This design was run with modified .lib files in place of the original ASAP7 PDK's. Gate delays, capacitances and power were changed (see the excerpt below), so these are not the results of the original ASAP7. The PDK's .lef, .gds and wire RC files are unchanged.

### config.mk
export PLATFORM = asap7
export DESIGN_NAME = reset_sequencer
export DESIGN_NICKNAME = d
export VERILOG_FILES = /design/src/rtl/reset_seq_pkg.sv /design/src/rtl/sync_2ff.sv /design/src/rtl/reset_sequencer.sv
export SDC_FILE = /design/constraint.sdc
export NUM_CORES = 1
export LEC_CHECK = 0
export ABC_AREA = 1
export BUFFER_PORTS_ARGS = -buffer_cell BUFx2_ASAP7_75t_R
export CORE_MARGIN = 1.5
export CORE_UTILIZATION = 40
export CORNER = TC
export DETAILED_ROUTE_END_ITERATION = 10
export SLEW_MARGIN = 5
export SYNTH_ARGS = -nofsm -noshare
export SYNTH_HDL_FRONTEND = slang
export SYNTH_HIERARCHICAL = 1
export SYNTH_MINIMUM_KEEP_SIZE = 0
export SYNTH_SLANG_ARGS = --single-unit
export TC_NLDM_LIB_FILES = /design/modified/asap7sc7p5t_AO_RVT_TT_nldm_211120.lib /design/modified/asap7sc7p5t_INVBUF_RVT_TT_nldm_220122.lib /design/modified/asap7sc7p5t_OA_RVT_TT_nldm_211120.lib /design/modified/asap7sc7p5t_SIMPLE_RVT_TT_nldm_211120.lib /design/modified/asap7sc7p5t_SEQ_RVT_TT_nldm_220123.lib
### constraint.sdc
# times in ps, capacitances in fF
create_clock -name clock -period 400 [get_ports clock]
set_input_delay 20 -clock clock [delete_from_list [all_inputs] [get_ports clock]]
set_output_delay 20 -clock clock [all_outputs]
set_load 2 [all_outputs]
### src/rtl/reset_seq_pkg.sv
// Shared types for the board reset sequencer: the sequencer state encoding,
// which is also exported on seq_state for debug.
package reset_seq_pkg;

  typedef enum logic [1:0] {
    HOLD    = 2'd0,
    STRETCH = 2'd1,
    PERIPH  = 2'd2,
    RUN     = 2'd3
  } seq_state_t;

  function automatic int unsigned max_u(input int unsigned a, input int unsigned b);
    return (a > b) ? a : b;
  endfunction

endpackage

### src/rtl/sync_2ff.sv
// Generic 1-bit two-flop synchroniser with a synchronous active-low reset to 0.
// Used for pll_lock and suitable for io_rx.
module sync_2ff (
  input  logic clock,
  input  logic reset,
  input  logic d,
  output logic q
);

  logic meta_reg;
  logic sync_reg;

  always_ff @(posedge clock) begin
    if (!reset) begin
      meta_reg <= 1'b0;
      sync_reg <= 1'b0;
    end else begin
      meta_reg <= d;
      sync_reg <= meta_reg;
    end
  end

  assign q = sync_reg;

endmodule

### src/rtl/reset_sequencer.sv
// Board reset controller: waits for a stable PLL lock, releases peripherals,
// then the core PERIPH_LEAD cycles later; restarts on lock loss or sw request.
module reset_sequencer
  import reset_seq_pkg::*;
#(
  parameter int unsigned STRETCH_CYCLES = 4194303,
  parameter int unsigned PERIPH_LEAD    = 16,
  parameter int unsigned LOSS_W         = 8
) (
  input  logic              clock,
  input  logic              reset,
  input  logic              pll_lock,
  input  logic              sw_reset_req,
  output logic              periph_reset,
  output logic              core_reset,
  output logic              ready,
  output logic [1:0]        seq_state,
  output logic [LOSS_W-1:0] lock_loss_count
);

  localparam int unsigned CNT_W = $clog2(max_u(STRETCH_CYCLES, PERIPH_LEAD) + 1);
  localparam logic [CNT_W-1:0] STRETCH_LOAD = CNT_W'(STRETCH_CYCLES - 1);
  localparam logic [CNT_W-1:0] PERIPH_LOAD  = CNT_W'(PERIPH_LEAD - 1);

  logic lock_s;

  seq_state_t        state_reg,  state_next;
  logic [CNT_W-1:0]  cnt_reg,    cnt_next;
  logic [LOSS_W-1:0] loss_reg,   loss_next;
  logic              periph_reg, periph_next;
  logic              core_reg,   core_next;
  logic              ready_reg,  ready_next;

  sync_2ff u_lock_sync (
    .clock (clock),
    .reset (reset),
    .d     (pll_lock),
    .q     (lock_s)
  );

  always_ff @(posedge clock) begin
    if (!reset) begin
      state_reg  <= HOLD;
      cnt_reg    <= '0;
      loss_reg   <= '0;
      periph_reg <= 1'b1;
      core_reg   <= 1'b1;
      ready_reg  <= 1'b0;
    end else begin
      state_reg  <= state_next;
      cnt_reg    <= cnt_next;
      loss_reg   <= loss_next;
      periph_reg <= periph_next;
      core_reg   <= core_next;
      ready_reg  <= ready_next;
    end
  end

  always_comb begin
    state_next = state_reg;
    cnt_next   = cnt_reg;
    loss_next  = loss_reg;

    unique case (state_reg)
      HOLD: begin
        if (lock_s) begin
          state_next = STRETCH;
          cnt_next   = STRETCH_LOAD;
        end
      end
      STRETCH: begin
        // A glitch here is not counted: the PLL never delivered a usable clock yet.
        if (!lock_s) begin
          state_next = HOLD;
          cnt_next   = '0;
        end else if (cnt_reg == '0) begin
          state_next = PERIPH;
          cnt_next   = PERIPH_LOAD;
        end else begin
          cnt_next   = cnt_reg - CNT_W'(1);
        end
      end
      PERIPH: begin
        if (!lock_s) begin
          state_next = HOLD;
          cnt_next   = '0;
          loss_next  = (&loss_reg) ? loss_reg : loss_reg + LOSS_W'(1);
        end else if (cnt_reg == '0) begin
          state_next = RUN;
          cnt_next   = '0;
        end else begin
          cnt_next   = cnt_reg - CNT_W'(1);
        end
      end
      RUN: begin
        if (!lock_s) begin
          state_next = HOLD;
          cnt_next   = '0;
          loss_next  = (&loss_reg) ? loss_reg : loss_reg + LOSS_W'(1);
        end else if (sw_reset_req) begin
          state_next = HOLD;
          cnt_next   = '0;
        end
      end
      default: begin
        state_next = HOLD;
        cnt_next   = '0;
      end
    endcase

    // Outputs are decoded from the next state so they register alongside it.
    periph_next = (state_next == HOLD) || (state_next == STRETCH);
    core_next   = (state_next != RUN);
    ready_next  = (state_next == RUN);
  end

  assign periph_reset    = periph_reg;
  assign core_reset      = core_reg;
  assign ready           = ready_reg;
  assign seq_state       = state_reg;
  assign lock_loss_count = loss_reg;

endmodule

### asap7_excerpts/config.mk
# From asap7/config.mk (excerpt)
# A value set with ?= is a default, which the design's own settings replace.
export DONT_USE_CELLS          = *x1p*_ASAP7* *xp*_ASAP7*
export DONT_USE_CELLS          += SDF* ICG*
export IO_PLACER_H             ?= M4
export IO_PLACER_V             ?= M5
export PLACE_DENSITY ?= 0.60
export MIN_ROUTING_LAYER       ?= M2
export MIN_CLK_ROUTING_LAYER   ?= M4
export MAX_ROUTING_LAYER       ?= M7
### asap7_excerpts/tech.lef
# From asap7/lef/asap7_tech_1x_201209.lef (excerpt)
LAYER M1
  TYPE ROUTING ;
  DIRECTION VERTICAL ;
  PITCH 0.036 ;
  WIDTH 0.018 ;
END M1
LAYER M2
  TYPE ROUTING ;
  DIRECTION HORIZONTAL ;
  WIDTH 0.018 ;
  PITCH 0.045 0.036 ;
END M2
LAYER M3
  TYPE ROUTING ;
  DIRECTION VERTICAL ;
  PITCH 0.036 ;
  WIDTH 0.018 ;
END M3
LAYER M4
  TYPE ROUTING ;
  DIRECTION HORIZONTAL ;
  PITCH 0.048 ;
  WIDTH 0.024 ;
END M4
LAYER M5
  TYPE ROUTING ;
  DIRECTION VERTICAL ;
  PITCH 0.048 ;
  WIDTH 0.024 ;
END M5
LAYER M6
  TYPE ROUTING ;
  DIRECTION HORIZONTAL ;
  PITCH 0.064 ;
  WIDTH 0.032 ;
END M6
LAYER M7
  TYPE ROUTING ;
  DIRECTION VERTICAL ;
  PITCH 0.064 ;
  WIDTH 0.032 ;
  TYPE ROUTING ;
  DIRECTION VERTICAL ;
END M7
# From asap7/lef/asap7sc7p5t_28_R_1x_220121a.lef (excerpt)
SITE asap7sc7p5t
  CLASS CORE ;
  SIZE 0.054 BY 0.270 ;
END asap7sc7p5t
### asap7_excerpts/setRC.tcl
# From asap7/setRC.tcl (excerpt)
# kohm/um and fF/um, for estimates until the routed wires are extracted.
set_layer_rc -layer M2 -resistance 4.62311E-02 -capacitance 1.84542E-01
set_layer_rc -layer M3 -resistance 3.63251E-02 -capacitance 1.53955E-01
set_layer_rc -layer M4 -resistance 2.03083E-02 -capacitance 1.89434E-01
set_layer_rc -layer M5 -resistance 1.93005E-02 -capacitance 1.71593E-01
set_layer_rc -layer M6 -resistance 1.18619E-02 -capacitance 1.76146E-01
set_layer_rc -layer M7 -resistance 1.25311E-02 -capacitance 1.47030E-01
set_wire_rc -signal -resistance 3.23151E-02 -capacitance 1.73323E-01
set_wire_rc -clock -resistance 5.13971E-02 -capacitance 1.44549E-01
### asap7_excerpts/modified/cells.lib
/* Modified .lib (not the original ASAP7 values) */
/* Excerpt of the modified library that the flow read. Cells: for some kinds of gate, the type with
   the most instances after synthesis (run 1). It also covers part of the worst setup path after
   synthesis (run 1). Delay tables are given for some arcs of that path, cut to the rows and columns
   near its slews and loads. Further tables are examples, with their first few index points only.
   Units and nominal conditions, the same in each file, are given once. Other cells, attributes and
   tables are omitted. */
/* /design/modified/asap7sc7p5t_AO_RVT_TT_nldm_211120.lib (modified) */
library (asap7sc7p5t_AO_RVT_TT_nldm_211120) {
  delay_model : table_lookup;
  capacitive_load_unit (1,ff);
  leakage_power_unit : "1pW";
  time_unit : "1ps";
  voltage_unit : "1V";
  nom_voltage : 0.7;
  lu_table_template (delay_template_7x7_x1) {
    variable_1 : input_net_transition;
    variable_2 : total_output_net_capacitance;
  }
  power_lut_template (power_template_7x7_x1) {
    variable_1 : input_transition_time;
    variable_2 : total_output_net_capacitance;
  }
  cell (AOI21x1_ASAP7_75t_R) {
    area : 0.11664;
    leakage_power () {
      value : 63.4795;
    }
    pin (Y) {
      direction : output;
      function : "(!A1 * !B) + (!A2 * !B)";
      timing () {
        related_pin : "A1";
        timing_sense : negative_unate;
        timing_type : combinational;
        cell_rise (delay_template_7x7_x1) {
          index_1 ("5, 10, 20");
          index_2 ("0.36, 0.72");
          values ( \
            "9.95103, 11.812", \
            "11.47, 13.3133", \
            "13.7363, 15.9553" \
          );
        }
      }
      internal_power () {
        related_pin : "B";
        when : "(!A1 * !A2)";
        rise_power (power_template_7x7_x1) {
          index_1 ("5, 10");
          index_2 ("0.36, 0.72, 1.44");
          values ( \
            "0.180096, 0.182899, 0.186318", \
            "0.176018, 0.179503, 0.182656" \
          );
        }
      }
    }
    pin (A1) {
      direction : input;
      capacitance : 1.02352;
    }
    pin (A2) {
      direction : input;
      capacitance : 0.886226;
    }
    pin (B) {
      direction : input;
      capacitance : 1.04362;
    }
  }
}
/* /design/modified/asap7sc7p5t_INVBUF_RVT_TT_nldm_220122.lib (modified) */
library (asap7sc7p5t_INVBUF_RVT_TT_nldm_211120) {
  lu_table_template (delay_template_7x7_x1) {
    variable_1 : input_net_transition;
    variable_2 : total_output_net_capacitance;
  }
  cell (BUFx2_ASAP7_75t_R) {
    area : 0.0729;
    leakage_power () {
      value : 62.756;
    }
    pin (Y) {
      direction : output;
      function : "A";
      timing () {
        related_pin : "A";
        timing_sense : positive_unate;
        timing_type : combinational;
        cell_rise (delay_template_7x7_x1) {
          index_1 ("5, 10, 20");
          index_2 ("1.44, 2.88, 5.76");
          values ( \
            "18.1674, 21.7244, 28.134", \
            "20.0745, 23.5567, 30.0838", \
            "23.5402, 27.0459, 33.4272" \
          );
        }
      }
    }
    pin (A) {
      direction : input;
      capacitance : 0.438109;
    }
  }
  cell (INVx1_ASAP7_75t_R) {
    area : 0.04374;
    leakage_power () {
      value : 21.4867;
    }
    pin (Y) {
      direction : output;
      function : "!A";
    }
    pin (A) {
      direction : input;
      capacitance : 0.650924;
    }
  }
  cell (INVx3_ASAP7_75t_R) {
    area : 0.0729;
    pin (Y) {
      direction : output;
      function : "!A";
      timing () {
        related_pin : "A";
        timing_sense : negative_unate;
        timing_type : combinational;
        cell_fall (delay_template_7x7_x1) {
          index_1 ("40, 80");
          index_2 ("1.44, 2.88");
          values ( \
            "11.5557, 15.3934", \
            "14.9222, 20.2723" \
          );
        }
      }
    }
    pin (A) {
      direction : input;
      capacitance : 1.8552;
    }
  }
}
/* /design/modified/asap7sc7p5t_OA_RVT_TT_nldm_211120.lib (modified) */
library (asap7sc7p5t_OA_RVT_TT_nldm_211120) {
  lu_table_template (delay_template_7x7_x1) {
    variable_1 : input_net_transition;
    variable_2 : total_output_net_capacitance;
  }
  power_lut_template (power_template_7x7_x1) {
    variable_1 : input_transition_time;
    variable_2 : total_output_net_capacitance;
  }
  cell (OAI21x1_ASAP7_75t_R) {
    area : 0.11664;
    leakage_power () {
      value : 95.2578;
    }
    pin (Y) {
      direction : output;
      function : "(!A1 * !A2) + (!B)";
      timing () {
        related_pin : "A1";
        timing_sense : negative_unate;
        timing_type : combinational;
        cell_rise (delay_template_7x7_x1) {
          index_1 ("5, 10, 20");
          index_2 ("0.72, 1.44");
          values ( \
            "11.1581, 14.2359", \
            "12.7965, 15.9052", \
            "16.1948, 19.4648" \
          );
        }
      }
      internal_power () {
        related_pin : "B";
        when : "(!A1 * A2)";
        rise_power (power_template_7x7_x1) {
          index_1 ("5, 10");
          index_2 ("0.72, 1.44, 2.88");
          values ( \
            "0.282213, 0.285244, 0.290115", \
            "0.273993, 0.279483, 0.281478" \
          );
        }
      }
    }
    pin (A1) {
      direction : input;
      capacitance : 0.934416;
    }
    pin (A2) {
      direction : input;
      capacitance : 0.800097;
    }
    pin (B) {
      direction : input;
      capacitance : 1.05058;
    }
  }
}
/* /design/modified/asap7sc7p5t_SIMPLE_RVT_TT_nldm_211120.lib (modified) */
library (asap7sc7p5t_SIMPLE_RVT_TT_nldm_211120) {
  lu_table_template (delay_template_7x7_x1) {
    variable_1 : input_net_transition;
    variable_2 : total_output_net_capacitance;
  }
  cell (AND2x2_ASAP7_75t_R) {
    area : 0.08748;
    leakage_power () {
      value : 82.3823;
    }
    pin (Y) {
      direction : output;
      function : "(A * B)";
      timing () {
        related_pin : "A";
        timing_sense : positive_unate;
        timing_type : combinational;
        cell_rise (delay_template_7x7_x1) {
          index_1 ("5, 10");
          index_2 ("1.44, 2.88, 5.76");
          values ( \
            "33.5529, 39.7401, 50.4896", \
            "35.6444, 41.8129, 52.6039" \
          );
        }
      }
    }
    pin (A) {
      direction : input;
      capacitance : 0.381828;
    }
    pin (B) {
      direction : input;
      capacitance : 0.415794;
    }
  }
  cell (NAND2x1_ASAP7_75t_R) {
    area : 0.08748;
    leakage_power () {
      value : 36.4942;
    }
    pin (Y) {
      direction : output;
      function : "(!A) + (!B)";
    }
    pin (A) {
      direction : input;
      capacitance : 0.821852;
    }
    pin (B) {
      direction : input;
      capacitance : 0.821975;
    }
  }
  cell (NAND2x2_ASAP7_75t_R) {
    area : 0.1458;
    pin (Y) {
      direction : output;
      function : "(!A) + (!B)";
      timing () {
        related_pin : "B";
        timing_sense : negative_unate;
        timing_type : combinational;
        cell_rise (delay_template_7x7_x1) {
          index_1 ("40, 80, 160");
          index_2 ("2.88, 5.76");
          values ( \
            "35.1019, 46.6273", \
            "47.8916, 63.4097", \
            "65.9438, 87.1525" \
          );
        }
      }
    }
    pin (A) {
      direction : input;
      capacitance : 1.5953;
    }
    pin (B) {
      direction : input;
      capacitance : 1.6928;
    }
  }
  cell (NOR2x1_ASAP7_75t_R) {
    area : 0.08748;
    leakage_power () {
      value : 60.7265;
    }
    pin (Y) {
      direction : output;
      function : "(!A * !B)";
    }
    pin (A) {
      direction : input;
      capacitance : 0.801088;
    }
    pin (B) {
      direction : input;
      capacitance : 0.813744;
    }
  }
  cell (NOR2x2_ASAP7_75t_R) {
    area : 0.1458;
    pin (Y) {
      direction : output;
      function : "(!A * !B)";
      timing () {
        related_pin : "A";
        timing_sense : negative_unate;
        timing_type : combinational;
        cell_fall (delay_template_7x7_x1) {
          index_1 ("20, 40, 80, 160");
          index_2 ("1.44, 2.88, 5.76");
          values ( \
            "21.8743, 26.4459, 34.2373", \
            "29.0653, 35.2756, 45.07", \
            "39.0972, 47.1136, 60.7546", \
            "52.9452, 63.9616, 82.3307" \
          );
        }
      }
      timing () {
        related_pin : "B";
        timing_sense : negative_unate;
        timing_type : combinational;
        cell_rise (delay_template_7x7_x1) {
          index_1 ("10, 20");
          index_2 ("5.76, 11.52, 23.04");
          values ( \
            "30.0259, 48.1886, 84.595", \
            "35.0782, 53.3834, 89.5587" \
          );
        }
      }
    }
    pin (A) {
      direction : input;
      capacitance : 1.54463;
    }
    pin (B) {
      direction : input;
      capacitance : 1.64066;
    }
  }
  cell (OR3x1_ASAP7_75t_R) {
    area : 0.08748;
    leakage_power () {
      value : 39.5146;
    }
    pin (Y) {
      direction : output;
      function : "(A) + (B) + (C)";
      timing () {
        related_pin : "A";
        timing_sense : positive_unate;
        timing_type : combinational;
        cell_rise (delay_template_7x7_x1) {
          index_1 ("5, 10");
          index_2 ("0.72, 1.44, 2.88");
          values ( \
            "14.9013, 18.3288, 24.8424", \
            "16.778, 20.1991, 26.723" \
          );
        }
      }
    }
    pin (A) {
      direction : input;
      capacitance : 0.615169;
    }
    pin (B) {
      direction : input;
      capacitance : 0.575184;
    }
    pin (C) {
      direction : input;
      capacitance : 0.575482;
    }
  }
  cell (XOR2x2_ASAP7_75t_R) {
    area : 0.16038;
    leakage_power () {
      value : 162.721;
    }
    pin (Y) {
      direction : output;
      function : "(A * !B) + (!A * B)";
      timing () {
        related_pin : "A";
        timing_sense : positive_unate;
        timing_type : combinational;
        when : "!B";
        cell_rise (delay_template_7x7_x1) {
          index_1 ("5, 10, 20");
          index_2 ("1.44, 2.88, 5.76");
          values ( \
            "24.6371, 28.8155, 35.9765", \
            "25.9273, 30.1028, 37.2637", \
            "28.3196, 32.4756, 39.6116" \
          );
        }
      }
    }
    pin (A) {
      direction : input;
      capacitance : 0.976087;
    }
    pin (B) {
      direction : input;
      capacitance : 1.03035;
    }
  }
}
/* /design/modified/asap7sc7p5t_SEQ_RVT_TT_nldm_220123.lib (modified) */
library (asap7sc7p5t_SEQ_RVT_TT_nldm_220123) {
  lu_table_template (delay_template_7x7) {
    variable_1 : input_net_transition;
    variable_2 : total_output_net_capacitance;
  }
  power_lut_template (passive_power_template_7x1) {
    variable_1 : input_transition_time;
  }
  cell (DFFHQNx1_ASAP7_75t_R) {
    area : 0.2916;
    leakage_power () {
      value : 179.195;
    }
    pin (QN) {
      direction : output;
      function : "IQN";
      timing () {
        related_pin : "CLK";
        timing_sense : non_unate;
        timing_type : rising_edge;
        cell_fall (delay_template_7x7) {
          index_1 ("5, 10");
          index_2 ("2.88, 5.76");
          values ( \
            "76.6284, 92.7826", \
            "78.888, 95.0427" \
          );
        }
      }
    }
    pin (CLK) {
      direction : input;
      capacitance : 0.43201;
      internal_power () {
        when : "(!D * !QN)";
        fall_power (passive_power_template_7x1) {
          index_1 ("5, 10");
          values ( \
            "0.327087, 0.325131" \
          );
        }
      }
    }
    pin (D) {
      direction : input;
      capacitance : 0.508528;
    }
    ff (IQN,IQNN) {
      clocked_on : "CLK";
      next_state : "!D";
    }
  }
}
Results with the modified .lib:
======== Yosys cells after proc, flatten, opt, wreduce, memory -nomap -nowiden ========
Index checks and enable logic that the tools add are counted.
operators by class
  add/sub/neg operators ................... 2
  equality and inequality tests ........... 8
  mux-type cells .......................... 16
  bitwise logic cells ..................... 2
  reduce and logical (&&, ||, !) cells .... 8
operators with widths
  cell                   count
  $mux 22                7
  $pmux 22 s4            1
  $logic_not 22->1       1
  $sub 22x1->22 const B  1
  $mux 2                 7
  $add 8x1->8 const B    1
  $pmux 2 s4             1
  $reduce_and 8->1       1
  $eq 2x2->1 const B     3
  $eq 2x1->1 const B     2
  $logic_not 2->1        2
  $ne 3x3->1 const B     1
  $reduce_and 3->1       1
  $ne 2x1->1 const B     1
  $ne 2x2->1 const B     1
  $not 1->1              2
  $reduce_and 2->1       1
  $reduce_or 2->1        1
  $logic_or 1x1->1       1
storage, ports and cells
  bits in registers ....................... 37
  bits of input ports ..................... 4
  output and inout bits ................... 13
  word-level logic and storage cells ...... 44

======== Logic depth before layout (Yosys ltp) ========
Gate-level depths: netlist (run 1).
  depth after elaboration ................. 6
  depth in mapped cells ................... 10
  mapped depth without buffers ............ 10

======== Cells and area by module ========
The synthesis (run 1) kept the hierarchy.
modules (own cells, without submodules)
  module           times used  cells each  area an instance (um2)  seq. area each (um2)
  reset_sequencer  1           279         32.528                  10.206
  sync_2ff         1           7           1.035                   0.583

======== Worst setup path before layout (run 1) ========
No wires, ideal clock.
  path type ............................... reg-to-reg
  start point ............................. register cnt_reg[0]
  end point ............................... register cnt_reg[17]
  library setup time ...................... 26.9 ps
  data arrival time ....................... 411.4 ps
  required time ........................... 373.1 ps
  setup slack ............................. -38.3 ps
  cell stages (with the launch flop) ...... 10
  buffers on the path ..................... 0
  clock period less this slack ............ 438.3 ps
  path through ............................ DFFHQNx1 NAND2x2 NOR2x2 NAND2x2 NOR2x2 NAND2x2 INVx3 NOR2x2 NOR2x2 NOR2x1
between the ends
  longest elaborated chain between the ends .. 4
  elaborated cells on any way between the ends .. 7
  classes of those cells .................. add/sub: 1; mux: 5; reduce/logical: 1
ends and longest elaborated chain
  item                                               RTL line                                      text
  from (decl)                                        reset_sequencer.sv:28                         logic [CNT_W-1:0] cnt_reg, cnt_next;
  from (signal assigned)                             reset_sequencer.sv:51                         cnt_reg <= cnt_next;
  $sub 22x1->22 or $logic_not 22->1 (tied branches)  --
  $mux 22 (on tied branches)                         reset_sequencer.sv:88, reset_sequencer.sv:76
  $mux 22 (on tied branches)                         reset_sequencer.sv:84, reset_sequencer.sv:73
  $pmux 22 s4 *                                      reset_sequencer.sv:64                         unique case (state_reg)
Mark *: on every way between the ends. The rest lies on a longest branch, timed or not.
A chain may end at the register's enable or synchronous reset.

======== Final worst setup path (run 1) ========
  start point ............................. register cnt_reg[3]
  end point ............................... register cnt_reg[12]
Same word-level chain as after synthesis.

======== The excerpt's cells in the synthesized netlist (run 1) ========
instances and area
  cell type         count  area of all instances (um2)
  INVx1             45     1.968
  DFFHQNx1          37     10.789
  NAND2x1           34     2.974
  AOI21x1           27     3.149
  OAI21x1           26     3.033
  NOR2x1            23     2.012
  OR3x1             11     0.962
  BUFx2             8      0.583
  NOR2x2            6      0.875
  XOR2x2            5      0.802
  NAND2x2           4      0.583
  AND2x2            4      0.350
  INVx3             1      0.073
  other types (11)  55     5.409
  all cells         286    33.563

======== Worst setup path after synthesis (run 1), arc by arc ========
No wires, ideal clock.
start of the path
  path type ............................... reg-to-reg
  clock arrival at the launching flip-flop .. 0.0 ps
arc by arc
  cell type  arc      edge in and out  slew at the input (ps)  fanout  load capacitance (fF)  arc delay (ps)
  DFFHQNx1   CLK->QN  rise->fall       0.0                     4       4.14                   81.4
  NAND2x2    A->Y     fall->rise       55.8                    3       3.03                   45.6
  NOR2x2     A->Y     rise->fall       47.9                    4       3.96                   41.6
  NAND2x2    A->Y     fall->rise       43.7                    8       5.70                   51.2
  NOR2x2     A->Y     rise->fall       59.2                    2       2.67                   39.9
  NAND2x2    B->Y     fall->rise       40.8                    3       3.22                   36.7
  INVx3      A->Y     rise->fall       41.6                    2       2.46                   14.4
  NOR2x2     B->Y     fall->rise       15.7                    7       6.28                   34.6
  NOR2x2     A->Y     rise->fall       53.8                    4       3.20                   40.6
  NOR2x1     A->Y     fall->rise       41.9                    1       0.51                   25.4
end of the path
  data arrival time ....................... 411.4 ps
  required time ........................... 373.1 ps
  setup slack ............................. -38.3 ps

Results with the modified .lib:
==> results of run 1 <==
[what timing repair did]
action / CTS / global route
resized for setup: 0 / 2
hold endpoints to repair: 2 / 0
endpoints found under the setup margin: 0 / 18
hold buffers: 3 / 0
setup buffers: 0 / 9
[layer usage]
layer / vias to the layer above / GRT usage, %
M1: 1018 / -
M2: 1222 / 9.95
M3: 60 / 9.79
M4: 11 / 2.06
M5: 0 / 1.10
M6: 0 / 0
M7: - / 0
[kinds of logic after synthesis]
group | count (synthesis) | synth area share, %
flops | 37 | 32.1
simple gates | 96 | 27.5
buf+inv | 57 | 8.34
compound gates | 89 | 28.7
xor+xnor | 7 | 3.34
[critical path, delay by kind of cell (launching register included)]
kind,cells,cell delay (ps)
buffers and inverters,3,61
AOI/OAI and AO/OA,1,19
DFF,1,84
and+or+nand+nor,6,189
[final cells by class]
class	count	area, um2	area share [%]
well taps	66	1.92	4.76
multi-input cells	192	20.2	50.0
clock buffers	6	0.802	1.98
clock inverters	2	0.117	0.289
inverters	49	2.23	5.52
flip-flops and latches	37	10.8	26.7
repair buffers	52	4.33	10.7
[per-stage QoR]
stage | util, % | setup TNS (ps) | instance area (um2)
finish | 49.7 | 0 | 40.4
global route | 49.7 | 0 | 40.4
CTS | 48.6 | 0 | 39.5
detailed placement | 47.2 | 0 | 38.3
global placement | 47.2 | 0 | 38.3
floorplan | - | -83.6 | 33.8
[synthesized netlist by cell type]
master and n:
OAI21x1 26, NAND2x2 4, OA21x2 9, XOR2x2 5, OR2x4 2, NAND2x1 34
NOR2x2 6, INVx3 1, OR4x1 3, INVx2 3, AND2x2 4, BUFx2 8
OR2x2 3, AOI21x1 27, XNOR2x2 2, INVx1 45, AO21x1 25, NOR3x1 1
NOR2x1 23, DFFHQNx1 37, OR3x1 11, AOI211x1 2, OR4x2 2, AND3x1 3
[where the power goes]
| part | internal [W] | total, W | switching [W] |
|---|---|---|---|
| clock | 0.0000394 | 0.0000759 | 0.0000364 |
| sequential | 0.0000669 | 0.0000709 | 0.00000405 |
| combinational | 0.0000319 | 0.0000775 | 0.0000455 |
[layout by cell type (no fill, tap or decap)]
| cell | instances |
|---|---|
| OR4x2 | 2 |
| AOI21x1 | 27 |
| XOR2x2 | 5 |
| INVx3 | 1 |
| OA21x2 | 9 |
| AND3x1 | 3 |
| NOR3x1 | 1 |
| AND2x2 | 4 |
| BUFx3 | 32 |
| OR4x1 | 3 |
| NOR2x2 | 6 |
| INVx1 | 44 |
| OR3x1 | 11 |
| OR2x4 | 2 |
| NOR2x1 | 23 |
| BUFx24 | 1 |
| NAND2x1 | 30 |
| INVx2 | 6 |
| XNOR2x2 | 2 |
| AO21x1 | 25 |
| NAND2x2 | 8 |
| OR2x2 | 3 |
| BUFx6f | 1 |
| AOI211x1 | 2 |
| BUFx2 | 24 |
| OAI21x1 | 26 |
| DFFHQNx1 | 37 |
[how the worst min path moves through the flow]
stage,slack [ps],cells after the start,end
5_1_grt,5,3,periph_reset$_SDFF_PN1_
2_1_floorplan,21,2,u_lock_sync/q$_SDFF_PN0_
6_report,8,3,periph_reset$_SDFF_PN1_
3_3_place_gp,50,3,u_lock_sync/meta_reg$_SDFF_PN0_
4_1_cts,5,3,periph_reset$_SDFF_PN1_
3_5_place_dp,50,3,u_lock_sync/meta_reg$_SDFF_PN0_
==> results by group, run 1 <==
Critical path
  – Critical path arrival: slightly above 400 ps
  – Data required, critical path: 437 ps
  – Worst-path cell chain: NAND2x1, NOR2x2, NAND2x2, NOR2x2, NAND2x2, INVx3, NOR2x2, BUFx3, INVx1, AOI211x1
  – Startpoint types: flop
  – RR Startpoint: cnt_reg[3]$_SDFFE_PN0P_
  – Critical setup path kind: reg2reg
  – R2R setup slack: about 27 ps
  – Reg2Reg Depth: 10
  – Crit-path max FO: 6
  – Worst path max stage delay: roughly 84 ps
  – Slowest cell on crit path: DFFHQNx1
  – R2R Path End: cnt_reg[12]$_SDFFE_PN0P_
  – Worst Setup SP: cnt_reg[3]$_SDFFE_PN0P_
  – Worst setup endpoint: cnt_reg[12]$_SDFFE_PN0P_
  – Crit. End Element: flop
  – Crit path top cell by count: NOR2x2

Routing
  – M3 wire len: 280 um
  – Vias per cell: roughly 5.7
  – Routed wl M4: ~36 um
  – Top Layer Used: M5
  – Drt initial violations: 36
  – Remaining DRCs: 0
  – Via Count: 2311
  – Drt total wl: 564 um
  – Wire length per cell: 1.40 um
  – M2 WL: 239 um
  – Pre-antenna DRT Iters: 4
  – Antenna-violating nets left: 0

CTS
  – CTS Buf Count: 5
  – Clock root buffer master: BUFx2
  – H-tree depth: 2
  – CTS sink cnt: 37
  – Worst-path clk slew: 38 ps
  – Clk Latency, worst-skew pair: between 50 and 60 ps
  – Clock Path Buffers: 2
  – CTS tree: built

Pwr
  – Total power draw: around 0.00022 W
  – Pwr per Cell Area: around 5600 mW/mm2
  – P_leak: 21.3 nW
  – VDD IR max: 1.80 mV

STA
  – Worst-Margin Slew: roughly 100 ps
  – Max Slew Vio Count: 0
  – Hold Slack: 7.65 ps
  – Max-Slew Margin vs Limit: 69.1%
  – Fmax: 2.68 GHz
  – Unrepaired setup endpoints after global routing: no
  – Min Tclk post-route: between 300 and 400 ps
  – Fin crit share: 93.4%
  – Final clock skew: 5.26 ps
  – Final Hold Viols: 0
  – Final worst slack: 26.5 ps
  – Final Setup Violations: 0

Die
  – IO Pins: 17
  – Initial Util: 41.3%
  – Core area: between 80 and 90 um2
  – Die area: ~150 um2
  – Vert. Die Dim: 12.2 um
  – Die W: 12.2 um
  – Num rows: 33

Synth
  – Post-synthesis cell type count: 24
  – Dominant cell type by area after synthesis: DFFHQNx1
  – Seq/Total Area, Yosys: around a third
  – Synthesized flop and latch total: 37
  – Yosys warning total: 33
  – Synthesized area: between 30 and 40 um2
  – Syn_area_per_cell: 0.117 um2
  – Synth top area share: 32.1%
  – Syn_nets: 290
  – Mapped Cells: 286
  – Top cells by area, synth: DFFHQNx1 (32%), AOI21x1 (9.4%), OAI21x1 (9.0%), NAND2x1 (8.9%), AO21x1 (6.5%)

Placed design
  – Worst slack, placed: approximately 15 ps
  – Number of port buffers: 16
  – Gpl congestion: 0.529
  – Post-DP HPWL: 435 um
  – Placed cell count: 384

Layout
  – Diodes inserted: 0
  – Final-layout fill cell count: approximately 450
  – Nets@finish: 341
  – Final Non-Filler Cells: slightly above 400
  – Layout area overhead: 20.4%
  – Layout cell share with drive strength beyond 1: 31.4%
  – Max reg flops: 22

Global routing
  – First-pass GRT wire length: about 930 um
  – GRT Util Overall: 4.73%
  – Vias in the first global route: ~2200
  – Global route overflow: 0
  – Largest net degree at the start of global routing: 19

Flow run
  – Max_cap viols: 0

Worst hold path
  – Worst Min Path Start: sw_reset_req
  – Worst Hold Class: in2reg

Run status
  – Status: complete, no violations
Note: power is estimated with default switching activity, not from simulation.
==> inputs of run 2 (changes only) <==
--- a/config.mk
+++ b/config.mk
@@ -5,7 +5,6 @@
 export SDC_FILE = /design/constraint.sdc
 export NUM_CORES = 1
 export LEC_CHECK = 0
-export ABC_AREA = 1
 export BUFFER_PORTS_ARGS = -buffer_cell BUFx2_ASAP7_75t_R
 export CORE_MARGIN = 1.5
 export CORE_UTILIZATION = 40
Results with the modified .lib:
==> results by group, run 2 <==
Run status
  – Status: complete, no violations (unchanged)

Synth
  – Top-count cell post-synth: DFFHQNx1 (was INVx1)
  – Fraction of registers with async set/reset: 0% (unchanged)
  – Post-synthesis cell type count: 32 (was 24)
  – Top cells by area, synth: DFFHQNx1 (34%), AND3x1 (7.7%), OA211x2 (6.2%), OA21x2 (5.5%), BUFx2 (5.0%) (was DFFHQNx1 (32%), AOI21x1 (9.4%), OAI21x1 (9.0%), NAND2x1 (8.9%), AO21x1 (6.5%))
  – Prevailing post-synth register cell: DFFHQNx1 (unchanged)
  – Post-synth top cells: DFFHQNx1 (37), INVx1 (30), AND3x1 (28) (was INVx1 (45), DFFHQNx1 (37), NAND2x1 (34))
  – Mapped Cells: 256 (was 286)
  – Yosys warning total: 33 (unchanged)
  – Dominant cell type by area after synthesis: DFFHQNx1 (unchanged)
  – Synthesized area: 31.8 um2 (was 33.6 um2)
  – Synthesized flop and latch total: 37 (unchanged)
  – Syn_area_per_cell: 0.124 um2 (was 0.117 um2)
  – Syn_nets: 260 (was 290)
  – Seq/Total Area, Yosys: 34.0% (was 32.1%)
  – Synth top area share: 34.0% (was 32.1%)

Critical path
  – Worst-path cell chain: AND5x2, AND3x1, BUFx3, AND5x1, NOR2x1, OA21x2 (was NAND2x1, NOR2x2, NAND2x2, NOR2x2, NAND2x2, INVx3, NOR2x2, BUFx3, INVx1, AOI211x1)
  – Data required, critical path: 456 ps (was 437 ps)
  – Worst Setup SP: cnt_reg[6]$_SDFFE_PN0P_ (was cnt_reg[3]$_SDFFE_PN0P_)
  – Startpoint types: flop (unchanged)
  – R2R Path End: cnt_reg[20]$_SDFFE_PN0P_ (was cnt_reg[12]$_SDFFE_PN0P_)
  – R2R setup slack: 12 ps (was 27 ps)
  – Crit-path max FO: 8 (was 6)
  – Critical setup path kind: reg2reg (unchanged)
  – Critical path arrival: 443 ps (was 410 ps)
  – Crit. End Element: flop (unchanged)
  – CP top delay family: simple AND/OR/NAND/NOR gates (unchanged)
  – RR Startpoint: cnt_reg[6]$_SDFFE_PN0P_ (was cnt_reg[3]$_SDFFE_PN0P_)
  – Reg2Reg Depth: 6 (was 10)
  – Crit path buf inv count: 1 (was 3)
  – Worst path max stage delay: 88 ps (was 84 ps)
  – Slowest cell on crit path: AND5x2 (was DFFHQNx1)

CTS
  – Clock root buffer master: BUFx2 (unchanged)
  – Clk Latency, worst-skew pair: 55 ps (was 56 ps)
  – H-tree depth: 2 (unchanged)
  – Cts repair resizes: 0 (unchanged)
  – CTS tree: built (unchanged)
  – Setup bufs post-CTS: 0 (unchanged)
  – Worst-path clk slew: 38 ps (about the same)
  – Clock Path Buffers: 2 (unchanged)
  – CTS Buf Count: 5 (unchanged)
  – CTS sink cnt: 37 (unchanged)

STA
  – Final Hold Viols: 0 (unchanged)
  – Hold Slack: 3.81 ps (was 7.65 ps)
  – Setup TNS: 0 ps (unchanged)
  – Fin crit share: 97.0% (was 93.4%)
  – Max Slew Vio Count: 0 (unchanged)
  – Final Setup Violations: 0 (unchanged)
  – Final clock skew: 6.19 ps (was 5.26 ps)
  – Unrepaired setup endpoints after global routing: no (unchanged)
  – Fmax: 2.58 GHz (was 2.68 GHz)
  – Worst-Margin Slew: 75.4 ps (was 98.8 ps)
  – Min Tclk post-route: 388 ps (was 373 ps)
  – Max-Slew Margin vs Limit: 76.4% (was 69.1%)

Layout
  – Nets@finish: 288 (was 341)
  – Most frequent cells in the layout: DFFHQNx1 (37), INVx1 (30), AND3x1 (28), BUFx3 (28), BUFx2 (25) (was INVx1 (44), DFFHQNx1 (37), BUFx3 (32))
  – Layout area overhead: 13.1% (was 20.4%)
  – Most common cell after layout, fill and taps aside: DFFHQNx1 (was INVx1)
  – Diodes inserted: 0 (unchanged)
  – Max reg flops: 22 (unchanged)
  – Layout cell share with drive strength beyond 1: 42.5% (was 31.4%)

Routing
  – Remaining DRCs: 0 (unchanged)
  – Drt total wl: 574 um (was 564 um)
  – Wire length per cell: 1.64 um (was 1.40 um)
  – Drt initial violations: 62 (was 36)
  – Vias per cell: 6.46 (was 5.72)
  – Pre-antenna DRT Iters: 4 (unchanged)
  – M2 WL: 256 um (was 239 um)
  – M3 wire len: 265 um (was 280 um)
  – Via Count: 2256 (was 2311)
  – Antenna-violating nets left: 0 (unchanged)
  – Routed wl M4: 37 um (was 36 um)

Pwr
  – Total power draw: 0.000181 W (was 0.000224 W)
  – Pwr per Cell Area: 5040 mW/mm2 (was 5550 mW/mm2)
  – VDD IR max: 1.06 mV (was 1.80 mV)
  – P_leak: 20.0 nW (was 21.3 nW)

Global routing
  – Global route overflow: 0 (unchanged)
  – Vias in the first global route: 2058 (was 2176)
  – GRT Util Overall: 4.92% (was 4.73%)
  – First-pass GRT wire length: 906 um (was 929 um)
  – Largest net degree at the start of global routing: 19 (unchanged)

Placed design
  – Number of port buffers: 16 (unchanged)
  – Post-DP HPWL: 405 um (was 435 um)
  – Gpl congestion: 0.537 (was 0.529)

Die
  – Initial Util: 41.5% (was 41.3%)
  – Vert. Die Dim: 11.9 um (was 12.2 um)
  – IO Pins: 17 (unchanged)
  – Core area: 76.5 um2 (was 81.3 um2)
  – Num rows: 32 (was 33)
  – Die W: 11.9 um (was 12.2 um)
  – Die area: 142 um2 (was 148 um2)

Worst hold path
  – Worst Hold Class: in2reg (unchanged)
  – Worst Min Path Start: pll_lock (was sw_reset_req)
  – Hold Path End: u_lock_sync/meta_reg$_SDFF_PN0_ (was periph_reset$_SDFF_PN1_)
  – Hold depth: 3 (unchanged)

Flow run
  – Max_cap viols: 0 (unchanged)
[run 2: through the flow]
stage	setup WS, ps	cells	util, %	area [um2]
global placement	19.6	337	45.8	35.1
global route	2.96	349	47.0	35.9
detailed placement	15.9	337	45.8	35.1
CTS	11.5	348	46.8	35.8
finish	12.1	349	47.0	35.9
floorplan	-3.14	256	-	31.8
[run 2: how the worst max path moves through the flow]
stage	cells after the start	slack [ps]	to
after floorplan	7	-3	cnt_reg[21]$_SDFFE_PN0P_
after global placement	6	20	cnt_reg[20]$_SDFFE_PN0P_
after detailed placement	5	16	cnt_reg[21]$_SDFFE_PN0P_
after CTS	5	12	cnt_reg[17]$_SDFFE_PN0P_
after global routing	6	3	cnt_reg[20]$_SDFFE_PN0P_
final	6	12	cnt_reg[20]$_SDFFE_PN0P_
[run 2: logic make-up after synthesis]
logic type / Yosys count / synth area share, %
and+or+nand+nor: 90 / 28.5
buffers and inverters: 58 / 11.2
DFF: 37 / 34.0
xor gates and xnor gates: 7 / 3.53
AOI/OAI and AO/OA: 64 / 22.9
[run 2: routing by layer]
layer  vias to the layer above  GRT usage [%]  part of all wire (%)
M7                           -              0                     0
M6                           0              0                     0
M5                           0           1.22                   2.4
M4                          15           1.58                   6.4
M3                          94           9.49                    46
M2                        1208           11.6                    45
M1                         939              -                     -
[run 2: what timing repair did]
item | 4_1_cts | 5_1_grt
endpoints found under the hold margin | 6 | 0
hold buffers | 3 | 0
setup endpoints to repair | 0 | 1
[run 2: cell type report]
class                   count  area [um2]
repair buffers             47        3.83
multi-input cells         162        17.5
clock inverters             2       0.117
flip-flops and latches     37        10.8
inverters                  31        1.37
fillers                   405        40.6
clock buffers               6       0.437
well taps                  64        1.87
[run 2: power breakdown]
part / leakage [nW] / internal, W / total, W / switching (W)
Clock: 0.231 / 0.0000165 / 0.0000512 / 0.0000347
Combinational: 13.4 / 0.0000301 / 0.0000602 / 0.0000302
Sequential: 6.40 / 0.0000662 / 0.0000697 / 0.00000356
[run 2: worst reg2reg max path: cells and delay by family (launching register included)]
kind | cells | stage delay [ps]
simple gates | 4 | 245
compound gates | 1 | 31
buf+inv | 1 | 34
flops | 1 | 82
==> inputs of run 3 (changes only) <==
--- a/config.mk
+++ b/config.mk
@@ -10,6 +10,8 @@
 export CORE_UTILIZATION = 40
 export CORNER = TC
 export DETAILED_ROUTE_END_ITERATION = 10
+export GPL_TIMING_DRIVEN = 0
+export SKIP_CTS_REPAIR_TIMING = 1
 export SLEW_MARGIN = 5
 export SYNTH_ARGS = -nofsm -noshare
 export SYNTH_HDL_FRONTEND = slang
Results with the modified .lib:
==> results by group, run 3 (synthesis gave the netlist of run 2 again) <==
Critical path
  – CP top delay family: simple AND/OR/NAND/NOR gates (unchanged)
  – Critical setup path kind: reg2reg (unchanged)
  – Worst path max stage delay: 91 ps (was 88 ps)
  – Critical path arrival: 443 ps (about the same)
  – Crit. End Element: flop (unchanged)
  – Crit path buf inv count: 2 (was 1)
  – Data required, critical path: 443 ps (was 456 ps)
  – Slowest cell on crit path: DFFHQNx1 (was AND5x2)
  – Crit-path max FO: 5 (was 8)
  – Worst-path cell chain: AND3x4, AND4x2, BUFx6f, AND5x1, OA211x2, BUFx3 (was AND5x2, AND3x1, BUFx3, AND5x1, NOR2x1, OA21x2)
  – Startpoint types: flop (unchanged)

STA
  – Worst-Margin Slew: 85.2 ps (was 75.4 ps)
  – Fmax: 2.50 GHz (was 2.58 GHz)
  – Fin crit share: 100% (was 97.0%)
  – Unrepaired setup endpoints after global routing: yes (was no)
  – Final Hold Viols: 0 (unchanged)
  – Final worst slack: -0.110 ps (was 12.1 ps)
  – Final clock skew: 4.92 ps (was 6.19 ps)
  – Max Slew Vio Count: 0 (unchanged)
  – Min Tclk post-route: 400 ps (was 388 ps)
  – Max-Slew Margin vs Limit: 73.4% (was 76.4%)
  – Final Setup Violations: 1 (was 0)

Routing
  – Drt total wl: 616 um (was 574 um)
  – Vias per cell: 6.52 (was 6.46)
  – Via Count: 2425 (was 2256)
  – Drt initial violations: 89 (was 62)
  – M3 wire len: 294 um (was 265 um)
  – Wire length per cell: 1.66 um (was 1.64 um)
  – Routed wl M4: 38 um (was 37 um)
  – Remaining DRCs: 0 (unchanged)
  – M2 WL: 268 um (was 256 um)
  – Pre-antenna DRT Iters: 4 (unchanged)
  – Antenna-violating nets left: 0 (unchanged)

Layout
  – Nets@finish: 311 (was 288)
  – Final Non-Filler Cells: 372 (was 349)
  – Final-layout fill cell count: 422 (was 405)
  – Design Area, Final: 38.4 um2 (was 35.9 um2)
  – Most frequent cells in the layout: BUFx2 (37), DFFHQNx1 (37), BUFx3 (34) (was DFFHQNx1 (37), INVx1 (30), AND3x1 (28), BUFx3 (28), BUFx2 (25))
  – Diodes inserted: 0 (unchanged)
  – Max reg flops: 22 (unchanged)
  – Layout area overhead: 21.0% (was 13.1%)
  – Layout cell share with drive strength beyond 1: 47.7% (was 42.5%)

Global routing
  – Vias in the first global route: 1996 (was 2058)
  – First-pass GRT wire length: 919 um (was 906 um)
  – GRT Util Overall: 5.09% (was 4.92%)
  – Largest net degree at the start of global routing: 13 (was 19)
  – Global route overflow: 0 (unchanged)

Placed design
  – Placed cell count: 336 (was 337)
  – Worst slack, placed: -28.8 ps (was 15.9 ps)
  – Gpl congestion: 0.538 (was 0.537)
  – Post-DP HPWL: 406 um (was 405 um)
  – Number of port buffers: 16 (unchanged)
  – Placed Area: 34.8 um2 (was 35.1 um2)

CTS
  – Clock Path Buffers: 2 (unchanged)
  – Clock root buffer master: BUFx2 (unchanged)
  – CTS Buf Count: 5 (unchanged)
  – H-tree depth: 2 (unchanged)
  – CTS sink cnt: 37 (unchanged)
  – Worst-path clk slew: 39 ps (was 38 ps)
  – CTS tree: built (unchanged)
  – Clk Latency, worst-skew pair: 56 ps (was 55 ps)

Flow run
  – Max_cap viols: 0 (unchanged)

Pwr
  – P_leak: 21.6 nW (was 20.0 nW)
  – Pwr per Cell Area: 5160 mW/mm2 (was 5040 mW/mm2)
  – VDD IR max: 1.36 mV (was 1.06 mV)

Run status
  – Status: finished, violations left (was complete, no violations)
  – Failing checks: negative setup slack

Die
  – Vert. Die Dim: 11.9 um (unchanged)
  – Core area: 76.5 um2 (unchanged)
  – Die area: 142 um2 (unchanged)
  – IO Pins: 17 (unchanged)
  – Initial Util: 41.5% (unchanged)
  – Die W: 11.9 um (unchanged)
  – Num rows: 32 (unchanged)

Worst hold path
  – Worst Hold Class: in2reg (unchanged)
run 3: metal layers:
layer	global-route usage, %	share of wire [%]	up-vias
M3	9.67	48	111
M5	1.19	2.4	0
M4	1.64	6.2	15
M2	12.2	44	1317
M7	0	0	-
M6	0	0	0
M1	-	-	982
run 3: worst paths after layout:
| path | endpoint | slack (ps) | depth (start not counted) | startpoint |
|---|---|---|---|---|
| worst max-delay path | ready$_SDFF_PN0_ | -0.1 | 6 | cnt_reg[13]$_SDFFE_PN0P_ |
| worst min-delay path | u_lock_sync/meta_reg$_SDFF_PN0_ | 0.7 | 2 | reset |
| worst max register to register | ready$_SDFF_PN0_ | -0.1 | 6 | cnt_reg[13]$_SDFFE_PN0P_ |
| worst min register to register | u_lock_sync/q$_SDFF_PN0_ | 88 | 2 | u_lock_sync/meta_reg$_SDFF_PN0_ |
run 3: area by class of cell:
class / instances / area, um2 / share of cell area [%]
Sequential cell: 37 / 10.8 / 28.1
Clock buffer: 5 / 0.365 / 0.948
Multi-Input combinational cell: 161 / 17.8 / 46.4
Tap cell: 64 / 1.87 / 4.85
Buffer: 20 / 1.69 / 4.40
Timing Repair Buffer: 51 / 4.32 / 11.2
Inverter: 31 / 1.37 / 3.56
Clock inverter: 3 / 0.204 / 0.531
run 3: report_power, final:
part	total, W	internal, W	switching (W)
clock network	0.0000528	0.0000149	0.0000379
logic	0.0000743	0.0000421	0.0000322
registers	0.0000714	0.0000662	0.00000529
run 3: stage by stage:
step	hold slack [ps]	total power (W)	utilization, %	setup TNS [ps]
floorplan	31.2	0.000121	-	-3.14
global placement	54.9	0.000127	45.5	-247
detailed placement	55.3	0.000128	45.5	-205
CTS	-14.6	0.000178	46.2	-331
global route	0.603	0.000205	50.2	-17.6
finish	0.682	0.000199	50.2	-0.110
